`src/rtl/ahblite_gpio_pkg.sv`:
```
// Shared definitions for the AHB-Lite GPIO slave: register offsets,
// AHB transfer/size encodings, the registered data-phase record and the
// byte-lane decoder.
package ahblite_gpio_pkg;

   // Register offsets, selected by HADDR[3:2]
   localparam logic [1:0] OFF_OUT = 2'b00;
   localparam logic [1:0] OFF_IN  = 2'b01;
   localparam logic [1:0] OFF_OE  = 2'b10;
   localparam logic [1:0] OFF_IRQ = 2'b11;

   // HTRANS encodings; only HTRANS[1] matters for acceptance
   localparam logic [1:0] HTRANS_IDLE   = 2'b00;
   localparam logic [1:0] HTRANS_BUSY   = 2'b01;
   localparam logic [1:0] HTRANS_NONSEQ = 2'b10;
   localparam logic [1:0] HTRANS_SEQ    = 2'b11;

   // HSIZE encodings supported by a 32-bit slave
   localparam logic [2:0] HSIZE_BYTE = 3'b000;
   localparam logic [2:0] HSIZE_HALF = 3'b001;
   localparam logic [2:0] HSIZE_WORD = 3'b010;

   // Address-phase information carried into the data phase
   typedef struct packed {
      logic       valid;
      logic       write;
      logic [1:0] offset;
      logic [3:0] lanes;
   } dphase_t;

   // Byte lanes touched by a transfer; wider-than-bus sizes touch nothing
   function automatic logic [3:0] lane_mask(input logic [2:0] size, input logic [1:0] addr_lo);
      logic [3:0] m;
      case (size)
         HSIZE_BYTE: m = 4'b0001 << addr_lo;
         HSIZE_HALF: m = addr_lo[1] ? 4'b1100 : 4'b0011;
         HSIZE_WORD: m = 4'b1111;
         default:    m = 4'b0000;
      endcase
      return m;
   endfunction

endpackage

```
`src/rtl/ahblite_gpio_sync2.sv`:
```
// Two-flop synchroniser for asynchronous GPIO inputs, synchronous
// active-high reset to zero.
module gpio_sync2
   import ahblite_gpio_pkg::*;
#(
   parameter int WIDTH = 8
) (
   input  logic             i_clk,
   input  logic             i_srst,
   input  logic [WIDTH-1:0] i_d,
   output logic [WIDTH-1:0] o_q
);

   logic [WIDTH-1:0] r_meta;
   logic [WIDTH-1:0] r_sync;

   // Resample the pins twice so the second stage is metastability-free
   always_ff @(posedge i_clk) begin
      if (i_srst) begin
         r_meta <= '0;
         r_sync <= '0;
      end else begin
         r_meta <= i_d;
         r_sync <= r_meta;
      end
   end

   assign o_q = r_sync;

endmodule

```
`src/rtl/ahblite_gpio.sv`:
```
// AHB-Lite GPIO slave (zero wait state, always OKAY) on the 0x40000020
// window: OUT DATA, IN DATA (synchronised), OUT ENABLE and IRQ STATUS.
// Optional rising-edge interrupt capture is built when GPIO_IRQ_EN is
// defined; otherwise offset 3 reads zero and gpio_irq is tied low.
module ahblite_gpio
   import ahblite_gpio_pkg::*;
#(
   parameter int                    GPIO_WIDTH = 8,
   parameter logic [GPIO_WIDTH-1:0] OUT_RST    = '0,
   parameter logic [GPIO_WIDTH-1:0] OE_RST     = '0
) (
   input  logic                  HCLK,
   input  logic                  HRESET,
   input  logic                  HSEL,
   input  logic [31:0]           HADDR,
   input  logic [1:0]            HTRANS,
   input  logic [2:0]            HSIZE,
   input  logic                  HWRITE,
   input  logic [31:0]           HWDATA,
   input  logic                  HREADY,
   output logic                  HREADYOUT,
   output logic                  HRESP,
   output logic [31:0]           HRDATA,
   input  logic [GPIO_WIDTH-1:0] gpio_in,
   output logic [GPIO_WIDTH-1:0] gpio_out,
   output logic [GPIO_WIDTH-1:0] gpio_oe,
   output logic                  gpio_irq
);

   dphase_t               r_dp;
   logic [GPIO_WIDTH-1:0] r_out;
   logic [GPIO_WIDTH-1:0] r_oe;
   logic [GPIO_WIDTH-1:0] w_sync;
   logic [GPIO_WIDTH-1:0] w_status_rd;
   logic [GPIO_WIDTH-1:0] w_wdata;
   logic [GPIO_WIDTH-1:0] w_lane_bits;
   logic [31:0]           w_lane_mask32;
   logic [31:0]           w_rdata;
   logic                  w_accept;
   logic                  w_wr;
   logic                  w_unused;

   assign w_accept = HSEL & HREADY & HTRANS[1];

   // Capture the address phase; any non-accepted cycle leaves an idle data phase
   always_ff @(posedge HCLK) begin
      if (HRESET) begin
         r_dp <= '0;
      end else begin
         r_dp.valid  <= w_accept;
         r_dp.write  <= HWRITE;
         r_dp.offset <= HADDR[3:2];
         r_dp.lanes  <= lane_mask(HSIZE, HADDR[1:0]);
      end
   end

   // Expand the 4-bit lane mask into a per-bit write mask
   for (genvar gi = 0; gi < 4; gi++) begin : g_lane
      assign w_lane_mask32[gi*8 +: 8] = {8{r_dp.lanes[gi]}};
   end

   assign w_lane_bits = w_lane_mask32[GPIO_WIDTH-1:0];
   assign w_wdata     = HWDATA[GPIO_WIDTH-1:0];
   assign w_wr        = r_dp.valid & r_dp.write;

   // Data-phase writes into the RW registers; reset discards a pending write
   always_ff @(posedge HCLK) begin
      if (HRESET) begin
         r_out <= OUT_RST;
         r_oe  <= OE_RST;
      end else if (w_wr) begin
         case (r_dp.offset)
            OFF_OUT: r_out <= (r_out & ~w_lane_bits) | (w_wdata & w_lane_bits);
            OFF_OE:  r_oe  <= (r_oe  & ~w_lane_bits) | (w_wdata & w_lane_bits);
            default: ;
         endcase
      end
   end

   gpio_sync2 #(
      .WIDTH (GPIO_WIDTH)
   ) u_sync (
      .i_clk  (HCLK),
      .i_srst (HRESET),
      .i_d    (gpio_in),
      .o_q    (w_sync)
   );

`ifdef GPIO_IRQ_EN
   logic [GPIO_WIDTH-1:0] r_prev;
   logic [GPIO_WIDTH-1:0] r_status;
   logic                  r_irq;
   logic [GPIO_WIDTH-1:0] w_rise;
   logic [GPIO_WIDTH-1:0] w_clr;

   assign w_rise = w_sync & ~r_prev;
   assign w_clr  = (w_wr && (r_dp.offset == OFF_IRQ)) ? (w_wdata & w_lane_bits) : '0;

   // Edge capture with write-1-to-clear; a same-cycle edge beats the clear
   always_ff @(posedge HCLK) begin
      if (HRESET) begin
         r_prev   <= '0;
         r_status <= '0;
         r_irq    <= 1'b0;
      end else begin
         r_prev   <= w_sync;
         r_status <= (r_status & ~w_clr) | w_rise;
         r_irq    <= |(r_status & ~r_oe);
      end
   end

   assign w_status_rd = r_status;
   assign gpio_irq    = r_irq;
`else
   assign w_status_rd = '0;
   assign gpio_irq    = 1'b0;
`endif

   // Read mux, zero outside a valid read data phase
   always_comb begin
      w_rdata = '0;
      if (r_dp.valid && !r_dp.write) begin
         case (r_dp.offset)
            OFF_OUT: w_rdata = 32'(r_out);
            OFF_IN:  w_rdata = 32'(w_sync);
            OFF_OE:  w_rdata = 32'(r_oe);
            default: w_rdata = 32'(w_status_rd);
         endcase
      end
   end

   assign HRDATA    = w_rdata;
   assign HREADYOUT = 1'b1;
   assign HRESP     = 1'b0;
   assign gpio_out  = r_out;
   assign gpio_oe   = r_oe;

   // Address and data bits this slave never decodes
   assign w_unused = ^{HADDR[31:4], HTRANS[0], HWDATA, w_lane_mask32};

endmodule
```
`config.mk`:
```
export PLATFORM = ihp-sg13g2
export DESIGN_NAME = ahblite_gpio
export DESIGN_NICKNAME = d
export VERILOG_FILES = /design/src/rtl/ahblite_gpio_pkg.sv /design/src/rtl/ahblite_gpio_sync2.sv /design/src/rtl/ahblite_gpio.sv
export SDC_FILE = /design/constraint.sdc
export NUM_CORES = 1
export LEC_CHECK = 0
export BUFFER_PORTS_ARGS = -buffer_cell sg13g2_buf_2
export CAP_MARGIN = 0
export CORE_MARGIN = 20
export CORE_UTILIZATION = 47
export DETAILED_ROUTE_END_ITERATION = 12
export PLACE_DENSITY = 0.91
export SLEW_MARGIN = 20
export SYNTH_ARGS = -nofsm -noshare
export SYNTH_HDL_FRONTEND = slang
export SYNTH_SLANG_ARGS = --single-unit
```
`constraint.sdc`:
```
create_clock -name HCLK -period 1.5 [get_ports HCLK]
set_input_delay 0.225 -clock HCLK [delete_from_list [all_inputs] [get_ports HCLK]]
set_output_delay 0.225 -clock HCLK [all_outputs]
set_load 0.01 [all_outputs]
```
======== Word level (Yosys, flattened, before mapping) ========
Index checks and enable logic that the tools add are counted.
word-level totals
  output and inout port bits .............. 51
  bits in registers ....................... 37
  logic and storage cells ................. 32
operators by class
  mux-type cells .......................... 4
  reduce and logical (&&, ||, !) cells .... 6
  equal/unequal tests ..................... 4
  bitwise logic cells ..................... 9
  shift operators ......................... 1
operators with widths
  kind                                                 number
  bitwise AND 8 bit                                    3
  case mux 8 bit (3 select lines)                      1
  OR 8 bit                                             2
  two-way mux 8 bit                                    1
  NOT 8 bit                                            1
  AND reduction 2 bit                                  2
  bitwise AND 1 bit                                    3
  equality test 3 x 1 -> 1 bit, second input constant  1
  equality test 3 x 2 -> 1 bit, second input constant  1
  zero test 3 bit                                      1
  case mux 1 bit (3 select lines)                      1
  equality test 2 x 1 -> 1 bit, second input constant  1
  equality test 2 bit, second input constant           1
  zero test 2 bit                                      1
  left shift 1 x 2 -> 1 bit, first input constant      1
  logical AND 1 bit                                    1
  zero test 1 bit                                      1
  two-way mux 1 bit                                    1

======== Depth between registers and ports, before layout ========
Gate-level depths: netlist (run 1).
  depth in word-level cells ............... 3
  gate-level depth with buffers ........... 5
  gate-level depth less buffers ........... 3

======== Cells and area by module ========
Synthesis (run 1) repeated with hierarchy kept, for this count alone.
unflattened totals
  cell total of the unflattened synthesis .. 168
  area, all modules ....................... 3258.4 um^2
by module, submodules not included
  module        area an instance (um^2)  seq. area each (um^2)  instances  cells each
  ahblite_gpio  2240.5                   1028.8                 1          134
  gpio_sync2    1017.9                   783.8                  1          34

======== Worst setup path before layout (run 1) ========
OpenSTA, ideal clock, no wires.
  path kind ............................... register -> register
  start ................................... reg r_dp[4] in the netlist's numbering
  end ..................................... reg r_oe[0], in the netlist gpio_oe[0]
  required time ........................... 1.382 ns
  arrival time ............................ 0.778 ns
  setup slack ............................. 0.604 ns
  stages on the path, launching flop included .. 6
  buffers on the path ..................... 2
  period minus slack after synthesis ...... 0.896 ns
  cell sequence ........................... dfrbpq_1 buf_16 nor2b_2 nand4_1 buf_4 mux2_1
between the ends
  longest elaborated chain between the ends .. 2
ends and longest elaborated chain
  what                                  line                text
  from (decl)                           ahblite_gpio.sv:30  dphase_t r_dp;
  equality test 2 bit                   ahblite_gpio.sv:72  case (r_dp.offset)
  AND reduction 2 bit (no source line)  n/a
  to (signal assigned)                  ahblite_gpio.sv:74  OFF_OE: r_oe <= (r_oe & ~w_lane_bits) | (w_wdata & w_lane_bits);
  to (decl)                             ahblite_gpio.sv:32  logic [GPIO_WIDTH-1:0] r_oe;
No other way between the ends.
A chain may end at the register's enable or synchronous reset.

======== Worst setup path in the final report (run 1) ========
  start ................................... reg r_dp[4] in the netlist's numbering
  end ..................................... out HRDATA[3]
between the ends
  longest elaborated chain between the ends .. 3
  elaborated cells between the ends (all ways) .. 5
ends and longest elaborated chain
  what                                         line                 text
  equality test 2 bit (tied with other cells)  ahblite_gpio.sv:123  case (r_dp.offset)
  case mux 8 bit (3 select lines) *            ahblite_gpio.sv:123
  two-way mux 8 bit *                          ahblite_gpio.sv:122  if (r_dp.valid && !r_dp.write) begin
  to (decl)                                    ahblite_gpio.sv:23   output logic [31:0] HRDATA,
Every way passes the cells marked *; elsewhere a longest branch is shown, timed or not.

==> out/qor.csv, run 1 <==
metric;value;unit
synthSimpleGateAreaFrac;17.31;%
fin_total_pwr;1.908;mW
yosysTopAreaCell;dfrbpq_1;
metal4_wirelength;95;um
switchingPower;0.2770;mW
die_y;123.0;um
drv_fanout;0;
areaGrowthSynthToFinish;26.16;%
path_clk_slew;40;ps
rows;21;
synth_area_leaders;dfrbpq_1, nor2b_1, mux2_1;
dr.pass1.iters;4;
gr-total-overflow;0;
hold_violations;0;
pwr-share-seq;71.5;%
highest_layer;Metal4;
drc;0;
first_iter_violations;58;
pin_count;133;
place.gp.congestion;0.5738;
synth.top_cells.by_count;nor2b_1, dfrbpq_1, buf_1;
yosysMostFrequentCell;nor2b_1;
cts_tree;done;
grt_max_degree;9;
required;1270;ps
cts_buffers;9;
power.clock.fraction;23.0;%
synthCells;169;
dieArea;15130;um^2
ant_nets;0;
ir_drop;3.954;mV
route.vias.total;1220;
port-buffer-count;52;
hold_buffers;0;
start_kind;register;
syn_avg_cell_area;19.16;um^2
setup_ws;112.9;ps
cp_top_family;buffers and inverters;
yosysTopAreaCellShare;55.97;%
critPathMaxStageDelay;260;ps
clk_path_buf_depth;2;
power.density;467.0;nW/um^2
fmax;720.9;MHz
rsz0062_at_grt;false;
synth_cell_types;22;
reg2reg_slack;510;ps
drv_slew;0;
timing.hold.ws;153.8;ps
outcome;finished clean;
worstPathMaxFanout;6;
syn_area;3239;um^2
tap_cells;0;
cts-root-buf;buf_4;
worstPathArrival;1160;ps
p_int;1.631;mW
dpl.hpwl;5.033;mm
seq_area_frac_synth;55.97;%
worst_pin_slew;401.6;ps
routed_via_density;4.502;
synth_compound_area_share;2.960;%
setup_violations;0;
postLayoutCoreUtil;62.35;%
initial_core_util;49.42;%
switching_share;14.52;%
hold_path.class;primary input to register;
cap_violations;0;
nets;352;
grt_pass1_vias;1321;
n_antenna_cell;0;
dpl_worst_slack;346.5;ps
tns;0;ps
grt_first_pass_wirelength;9.172;mm
crit_buf_inv;2;
die_w;123.0;um
p_leak;174.3;nW
cts-resized-gates;0;
synth_seq_cells;37;
synth_comb_area_leader;simple AND/OR/NAND/NOR gates;
worst-setup-path-type;register to output pin;
dr_wl_metal3;2.757;mm
synthFlopType;dfrbpq_1;
yosys_warnings;1;
clk_latency;220;ps
slowest_stage;dfrbpq_1;
p_comb_share;5.5;%
slew_headroom;83.98;%
end_kind;output pin;
fin_crit_sh;92.47;%
yosys.area_share.xor_xnor;0;%
cts_setup_buffers;0;
coreArea;6554;um^2
wl_per_cell;22.44;um
drive_gt1_share;26.20;%
wl;6.082;mm
synth_mux_area_share;13.89;%
htreeDepth;3;
crit_chain;buf_1 > mux2_2 > a22oi_1 > nor2_1 > buf_2;
cts_sinks;37;
grt_use_total;5.714;%
min_period;1387;ps
wl_metal2;3.230;mm
antenna_found_initial;0;
fin_worst_skew;4.699;ps
==> worst reg2reg max path: stages (launching register included) <==
cell and delay, ps:
dfrbpq_1 200, nand3_1 100, nor3_2 340, mux2_1 240
==> cell usage in the layout (no fill, tap or decap), types with 2 or more instances in the layout <==
master     n
buf_4      9
a22oi_1    8
inv_1      5
tiehi     38
buf_2     52
tielo     26
mux2_1    16
nor2_1     8
buf_1     10
mux2_2     8
nor2b_1   44
nand2b_1   2
dfrbpq_1  37
==> routing by layer <==
layer / up-vias / GRT usage [%]
Metal3: 15 / 9.045
Metal1: 695 / -
Metal5: - / 0
Metal4: 0 / 0
Metal2: 510 / 14.48
==> sequential cells by signal, summed over array words and instances, names as in the netlist <==
| signal | cells |
|---|---|
| gpio_oe | 8 |
| gpio_out | 8 |
| r_dp | 5 |
| u_sync.o_q | 8 |
| u_sync.r_meta | 8 |
==> cell families after synthesis <==
| group | Yosys count |
|---|---|
| mux | 24 |
| flops | 37 |
| buf+inv | 36 |
| simple gates | 61 |
| compound gates | 9 |
| other cells | 2 |
==> path summary, 6_finish.rpt <==
| kind | startpoint | to | depth (start not counted) |
|---|---|---|---|
| setup / recovery | r_dp[4]$_SDFF_PP0_ | HRDATA[3] | 5 |
| hold / removal | gpio_in[0] | u_sync.r_meta[0]$_SDFF_PP0_ | 2 |
| setup reg to reg | r_dp[6]$_SDFF_PP0_ | gpio_out[5]$_SDFFE_PP0P_ | 3 |
| hold reg to reg | u_sync.r_meta[2]$_SDFF_PP0_ | u_sync.o_q[2]$_SDFF_PP0_ | 1 |
==> power by group through the flow <==
stage | clock network [mW] | logic [mW] | registers, mW
finish | 0.439 | 0.106 | 1.36
global route | 0.494 | 0.118 | 1.36
CTS | 0.456 | 0.101 | 1.36
detailed placement | 0 | 0.100 | 1.38
global placement | 0 | 0.0982 | 1.38
floorplan | 0 | 0.0866 | 1.38
==> area by class of cell <==
cell class,instances,area [um^2]
Fill cell,338,2468
Sequential cell,37,1813
Multi-Input combinational cell,94,1107
Timing Repair Buffer,62,544.3
Tie cell,64,464.5
Clock buffer,9,130.6
Clock inverter,3,16.33
Inverter,2,10.89
==> per-stage QoR <==
step,cell area (um^2),instances
2_1_floorplan,3689,231
3_3_place_gp,3939,259
3_5_place_dp,3939,259
4_1_cts,4086,271
5_1_grt,4086,271
6_report,4086,271
Power figures use the tool's default switching activity.
==> inputs of run 2 (changes only) <==
--- a/config.mk
+++ b/config.mk
@@ -14,4 +14,5 @@
 export SLEW_MARGIN = 20
 export SYNTH_ARGS = -nofsm -noshare
 export SYNTH_HDL_FRONTEND = slang
+export SYNTH_HIERARCHICAL = 1
 export SYNTH_SLANG_ARGS = --single-unit
==> constraint.sdc (replaced) <==
create_clock -name HCLK -period 1.5 [get_ports HCLK]
set_input_delay 0.225 -clock HCLK [delete_from_list [all_inputs] [get_ports HCLK]]
set_output_delay 0.225 -clock HCLK [all_outputs]
set_load 0.1 [all_outputs]
==> run 2 against run 1 <==
Compared with the run above:
- global-route usage is essentially flat
- die area is 0.42% higher
- combinational power rose by 120%
- register-to-register slack worse by 140 ps
- non-clock buffer count shrank 2
- power rose by 7.0%
- worst hold slack worse by 3.9 ps
- largest cell class unchanged
- sequential share of layout area decreased by 0.48 points
- wire length down 0.30%
- critical endpoint is now HRDATA[0]
- sequential power about the same
- clock skew shrank 0.96 ps
- core utilization is 0.38 points higher
==> out/qor.csv, run 2 <==
metric;value;unit;change
yosysTopAreaCell;dfrbpq_1;;
gr-total-overflow;0;;unchanged
wl_per_cell;22.54;um;+0.45%
hp-start;gpio_in[7];;
grt_pass1_vias;1328;;+0.53%
fin_total_pwr;2.042;mW;+7.0%
hold_end;u_sync/r_meta[7]$_SDFF_PP0_;;
cts-root-buf;buf_4;;
ir_drop;4.598;mV;+16%
worst_pin_slew;420.6;ps;+19.00 ps
antenna_found_initial;0;;unchanged
drv_slew;0;;unchanged
required;1270;ps;about the same
place.gp.congestion;0.5655;;-1.4%
synth_comb_area_leader;simple AND/OR/NAND/NOR gates;;
wl_metal2;3.087;mm;-4.4%
synth_seq_cells;37;;unchanged
setup_violations;0;;unchanged
synth_area_leaders;dfrbpq_1, mux2_1, nor2b_1;;
outcome;finished clean;;
grt_first_pass_wirelength;9.158;mm;-0.15%
min_path_cells;2;;unchanged
areaGrowthSynthToFinish;26.89;%;
seq_area_frac_synth;55.63;%;-0.34 points
dr.pass1.iters;4;;unchanged
grt_max_degree;9;;unchanged
pin_count;133;;unchanged
path_clk_slew;40;ps;about the same
cts_sinks;37;;unchanged
worst-setup-path-type;register to output pin;;
drv_fanout;0;;unchanged
hold_path.class;primary input to register;;
final_cell_mix;buf_2, tiehi, dfrbpq_1;;
worstPathArrival;1180;ps;+20 ps
fin_worst_skew;3.736;ps;-0.9631 ps
yosysTopAreaCellShare;55.63;%;-0.34 points
slew_headroom;83.23;%;-0.76 points
wl;6.064;mm;-0.30%
syn_avg_cell_area;19.40;um^2;+1.2%
reg2reg_slack;370;ps;-140 ps
final_common_cell;buf_2;;
route.vias.total;1219;;-0.082%
die_w;123.3;um;+0.21%
nets;350;;-0.57%
cts_setup_buffers;0;;unchanged
end_kind;output pin;;
synthFlopType;dfrbpq_1;;
synth_mux_area_share;13.36;%;-0.53 points
worstPathMaxFanout;6;;unchanged
synth_cell_types;20;;-9.1%
yosys.area_share.xor_xnor;0;%;unchanged
n_antenna_cell;0;;unchanged
postLayoutCoreUtil;62.73;%;+0.38 points
dieArea;15190;um^2;+0.42%
synthSimpleGateAreaFrac;18.49;%;+1.2 points
port-buffer-count;52;;unchanged
yosys_warnings;4;;+3
clk_latency;220;ps;about the same
hold_violations;0;;unchanged
fmax;710.2;MHz;-1.5%
synthCells;168;;-0.59%
cts_buffers;9;;unchanged
start_kind;register;;
clk_path_buf_depth;2;;unchanged
routed_via_density;4.532;;+0.66%
fin_crit_sh;93.86;%;+1.4 points
p_leak;176.5;nW;+1.3%
reg2reg_depth;4;;+1
synth.top_cells.by_count;dfrbpq_1, nor2b_1, buf_1;;
r2r_start;r_dp[5]$_SDFF_PP0_;;
grt_use_total;5.720;%;about the same
die_y;123.3;um;+0.21%
timing.hold.ws;149.8;ps;-3.941 ps
min_period;1408;ps;+20.86 ps
dr_wl_metal3;2.920;mm;+5.9%
yosysMostFrequentCell;dfrbpq_1;;
tap_cells;0;;unchanged
dpl.hpwl;4.863;mm;-3.4%
cts_tree;done;;
r2r-end;gpio_oe[2]$_SDFFE_PP0P_;;
cap_violations;0;;unchanged
metal4_wirelength;56;um;-41%
coreArea;6592;um^2;+0.58%
first_iter_violations;52;;-10%
tns;0;ps;unchanged
htreeDepth;3;;unchanged
syn_area;3259;um^2;+0.62%
power.density;493.9;nW/um^2;+5.8%
synth_compound_area_share;2.942;%;-0.018 points
drive_gt1_share;31.97;%;+5.8 points
rows;21;;unchanged
initial_core_util;49.44;%;about the same
rsz0062_at_grt;false;;
ant_nets;0;;unchanged
drc;0;;unchanged
run 2: cell count changes in the layout (fill, tap and decap cells not counted), moves of 2 or more:
cell	before	now
nor2b_1	44	34
nor2b_2	1	11
mux2_1	16	24
mux2_2	8	0
nor2_1	8	0
nor2_2	0	8
buf_1	10	6
buf_2	52	54
run 2: how the worst max path moves through the flow:
stage,startpoint,endpoint,slack [ps],cells after the start
3_5_place_dp,r_dp[4]$_SDFF_PP0_,HRDATA[5],270,5
5_1_grt,r_dp[4]$_SDFF_PP0_,HRDATA[0],30,5
6_report,r_dp[4]$_SDFF_PP0_,HRDATA[0],90,5
2_1_floorplan,gpio_out[0]$_SDFFE_PP0P_,HRDATA[0],210,3
3_3_place_gp,r_dp[4]$_SDFF_PP0_,HRDATA[3],280,5
4_1_cts,r_dp[4]$_SDFF_PP0_,HRDATA[0],3,5
run 2: power by group:
group          internal [mW]  switching, mW  total (mW)
clock                  0.226          0.222       0.448
sequential              1.36        0.00662        1.36
combinational         0.0520          0.178       0.230
run 2: area by class of cell:
| type | instances | area [um^2] |
|---|---|---|
| clock buffer | 9 | 130.6 |
| fill | 334 | 2457 |
| multi-input combinational | 94 | 1163 |
| timing repair buffer | 60 | 533.4 |
| clock inverter | 3 | 16.33 |
| tie | 64 | 464.5 |
| inverter | 2 | 12.70 |
| sequential | 37 | 1814 |
run 2: cells by family (layout without fill, tap and decap cells):
| family | after synthesis | after routing |
|---|---|---|
| AND/OR/NAND/NOR | 61 | 61 |
| flip-flops | 37 | 37 |
| buffers and inverters | 34 | 74 |
| multiplexers | 24 | 24 |
| AO/OA/AOI/OAI | 9 | 9 |
| other | 3 | 64 |
run 2: metal layers:
layer | vias to the layer above | track usage (%) | share of wire (%)
Metal3 | 11 | 9.448 | 48
Metal2 | 517 | 13.96 | 51
Metal4 | 0 | 0 | 0.92
Metal1 | 691 | - | -
Metal5 | - | 0 | 0
run 2: worst max-delay path, cell delays in order, from the launching register on:
cell and delay (ps):
dfrbpq_2 250, buf_2 160, mux2_1 180, a22oi_1 120, nor2_2 50, buf_2 210
run 2: stage by stage:
stage | instances | cell area [um^2] | setup WS [ps]
final | 269 | 4135 | 92.03
after global routing | 269 | 4135 | 31.73
after CTS | 269 | 4133 | 2.949
after detailed placement | 257 | 3986 | 271.9
after global placement | 257 | 3986 | 276.8
after floorplan | 229 | 3730 | 206.6
run 2: timing repair:
action | 4_1_cts | 5_1_grt
hold buffers | 0 | 0
resized for setup | 0 | 1
endpoints found under the setup margin | 0 | 4
==> inputs of run 3 (changes only) <==
--- a/config.mk
+++ b/config.mk
@@ -5,12 +5,12 @@
 export SDC_FILE = /design/constraint.sdc
 export NUM_CORES = 1
 export LEC_CHECK = 0
-export BUFFER_PORTS_ARGS = -buffer_cell sg13g2_buf_2
 export CAP_MARGIN = 0
 export CORE_MARGIN = 20
-export CORE_UTILIZATION = 47
+export CORE_UTILIZATION = 65
 export DETAILED_ROUTE_END_ITERATION = 12
-export PLACE_DENSITY = 0.91
+export DONT_BUFFER_PORTS = 1
+export PLACE_DENSITY = 0.89
 export SLEW_MARGIN = 20
 export SYNTH_ARGS = -nofsm -noshare
 export SYNTH_HDL_FRONTEND = slang
==> run 3 against run 2 <==
Compared with the run above:
- die area is 19% lower
- count of clock-buffer cells in the layout stayed put
- sequential share of layout area is 3.2 points higher
- critical endpoint is now HRDATA[1]
- highest routed layer is now Metal5
==> out/qor.csv, run 3 (same netlist as run 2, synthesis figures left out) <==
metric;value;unit;change
initial_core_util;67.88;%;+18 points
start_kind;register;;
worstPathMaxFanout;7;;+1
cap_violations;0;;unchanged
dr_wl_metal3;2.572;mm;-12%
routed_via_density;4.962;;+9.5%
grt_max_degree;46;;+37
dpl_cell_area;3700;um^2;-7.2%
slew_headroom;81.97;%;-1.3 points
worstPathArrival;1200;ps;+20 ps
dieArea;12280;um^2;-19%
grt_use_total;7.261;%;+1.5 points
fin_crit_sh;95.32;%;+1.5 points
rsz0062_at_grt;false;;
gr-total-overflow;0;;unchanged
required;1270;ps;about the same
coreArea;4801;um^2;-27%
setup_ws;70.27;ps;-21.76 ps
first_iter_violations;86;;+65%
hold_path.class;primary input to register;;
fin_area;3848;um^2;-6.9%
worst_pin_slew;452.1;ps;+31.55 ps
antenna_found_initial;0;;unchanged
cts-root-buf;buf_4;;
clk_path_buf_depth;2;;unchanged
pin_count;133;;unchanged
tap_cells;0;;unchanged
fin_total_pwr;2.005;mW;-1.8%
tns;0;ps;unchanged
grt_first_pass_wirelength;9.187;mm;+0.32%
wl_metal2;3.415;mm;+11%
grt_pass1_vias;1256;;-5.4%
nets;316;;-9.7%
port-buffer-count;0;;-100%
outcome;finished clean;;
wl;6.191;mm;+2.1%
p_leak;82.84;nW;-53%
min_period;1430;ps;+21.76 ps
drv_slew;0;;unchanged
final_cell_mix;tiehi, dfrbpq_1, nor2b_1;;
final_common_cell;tiehi;;
timing.hold.ws;58.34;ps;-91.48 ps
ir_drop;3.887;mV;-15%
dr.pass1.iters;4;;unchanged
die_w;110.8;um;-10%
power.density;521.0;nW/um^2;+5.5%
end_kind;output pin;;
route.vias.total;1166;;-4.3%
hold_violations;0;;unchanged
instances_no_fill;235;;-13%
cts_sinks;37;;unchanged
n_antenna_cell;0;;unchanged
cts_buffers;9;;unchanged
fin_worst_skew;6.099;ps;+2.363 ps
ant_nets;0;;unchanged
wl_per_cell;26.34;um;+17%
clk_latency;220;ps;about the same
worst-setup-path-type;register to output pin;;
place_inst;223;;-13%
fmax;699.4;MHz;-1.5%
metal4_wirelength;201;um;+260%
cts_setup_buffers;0;;unchanged
setup_violations;0;;unchanged
rows;18;;-14%
drive_gt1_share;17.02;%;-15 points
postLayoutCoreUtil;80.16;%;+17 points
path_clk_slew;40;ps;about the same
drc;0;;unchanged
dpl.hpwl;4.867;mm;about the same
drv_fanout;0;;unchanged
dpl_worst_slack;254.4;ps;-17.51 ps
htreeDepth;3;;unchanged
cts_tree;done;;
die_y;110.8;um;-10%
areaGrowthSynthToFinish;18.10;%;
place.gp.congestion;0.6063;;+7.2%
## run 3: per-layer routing
layer   track usage, %  vias to the layer above  share of wire [%]
Metal5               0                        -              0.016
Metal4          0.6719                        2                3.2
Metal3           10.32                       29                 42
Metal2           19.37                      512                 55
Metal1               -                      623                  -
## run 3: worst paths after layout
| check | startpoint | endpoint | slack, ps | cells after the start |
|---|---|---|---|---|
| worst max-delay path | r_dp[4]$_SDFF_PP0_ | HRDATA[1] | 70 | 5 |
| worst min-delay path | HRESET | u_sync/o_q[6]$_SDFF_PP0_ | 60 | 1 |
| worst max register to register | r_dp[5]$_SDFF_PP0_ | gpio_oe[5]$_SDFFE_PP0P_ | 340 | 4 |
| worst min register to register | u_sync/r_meta[0]$_SDFF_PP0_ | u_sync/o_q[0]$_SDFF_PP0_ | 260 | 1 |
## run 3: report_power, final
part / switching, mW / internal, mW
clock: 0.220 / 0.226
combinational: 0.164 / 0.0315
sequential: 0.00700 / 1.36
total: 0.390 / 1.61
## run 3: critical path, stage by stage (launching register included)
cell	delay [ps]
dfrbpq_1	300
buf_2	180
mux2_1	190
a22oi_1	120
nor2_2	50
buf_4	150
## run 3: repair_timing
item	CTS	global route
hold buffers	0	0
endpoints found under the setup margin	0	5
gates resized for setup	0	1
## run 3: final cells by class
| class | instances | area [um^2] |
|---|---|---|
| clock buffers | 9 | 130.6 |
| clock inverters | 3 | 16.33 |
| fillers | 179 | 952.6 |
| inverters | 2 | 12.70 |
| multi-input cells | 94 | 1163 |
| flip-flops and latches | 37 | 1813 |
| tie cells | 64 | 464.5 |
| repair buffers | 26 | 248.6 |
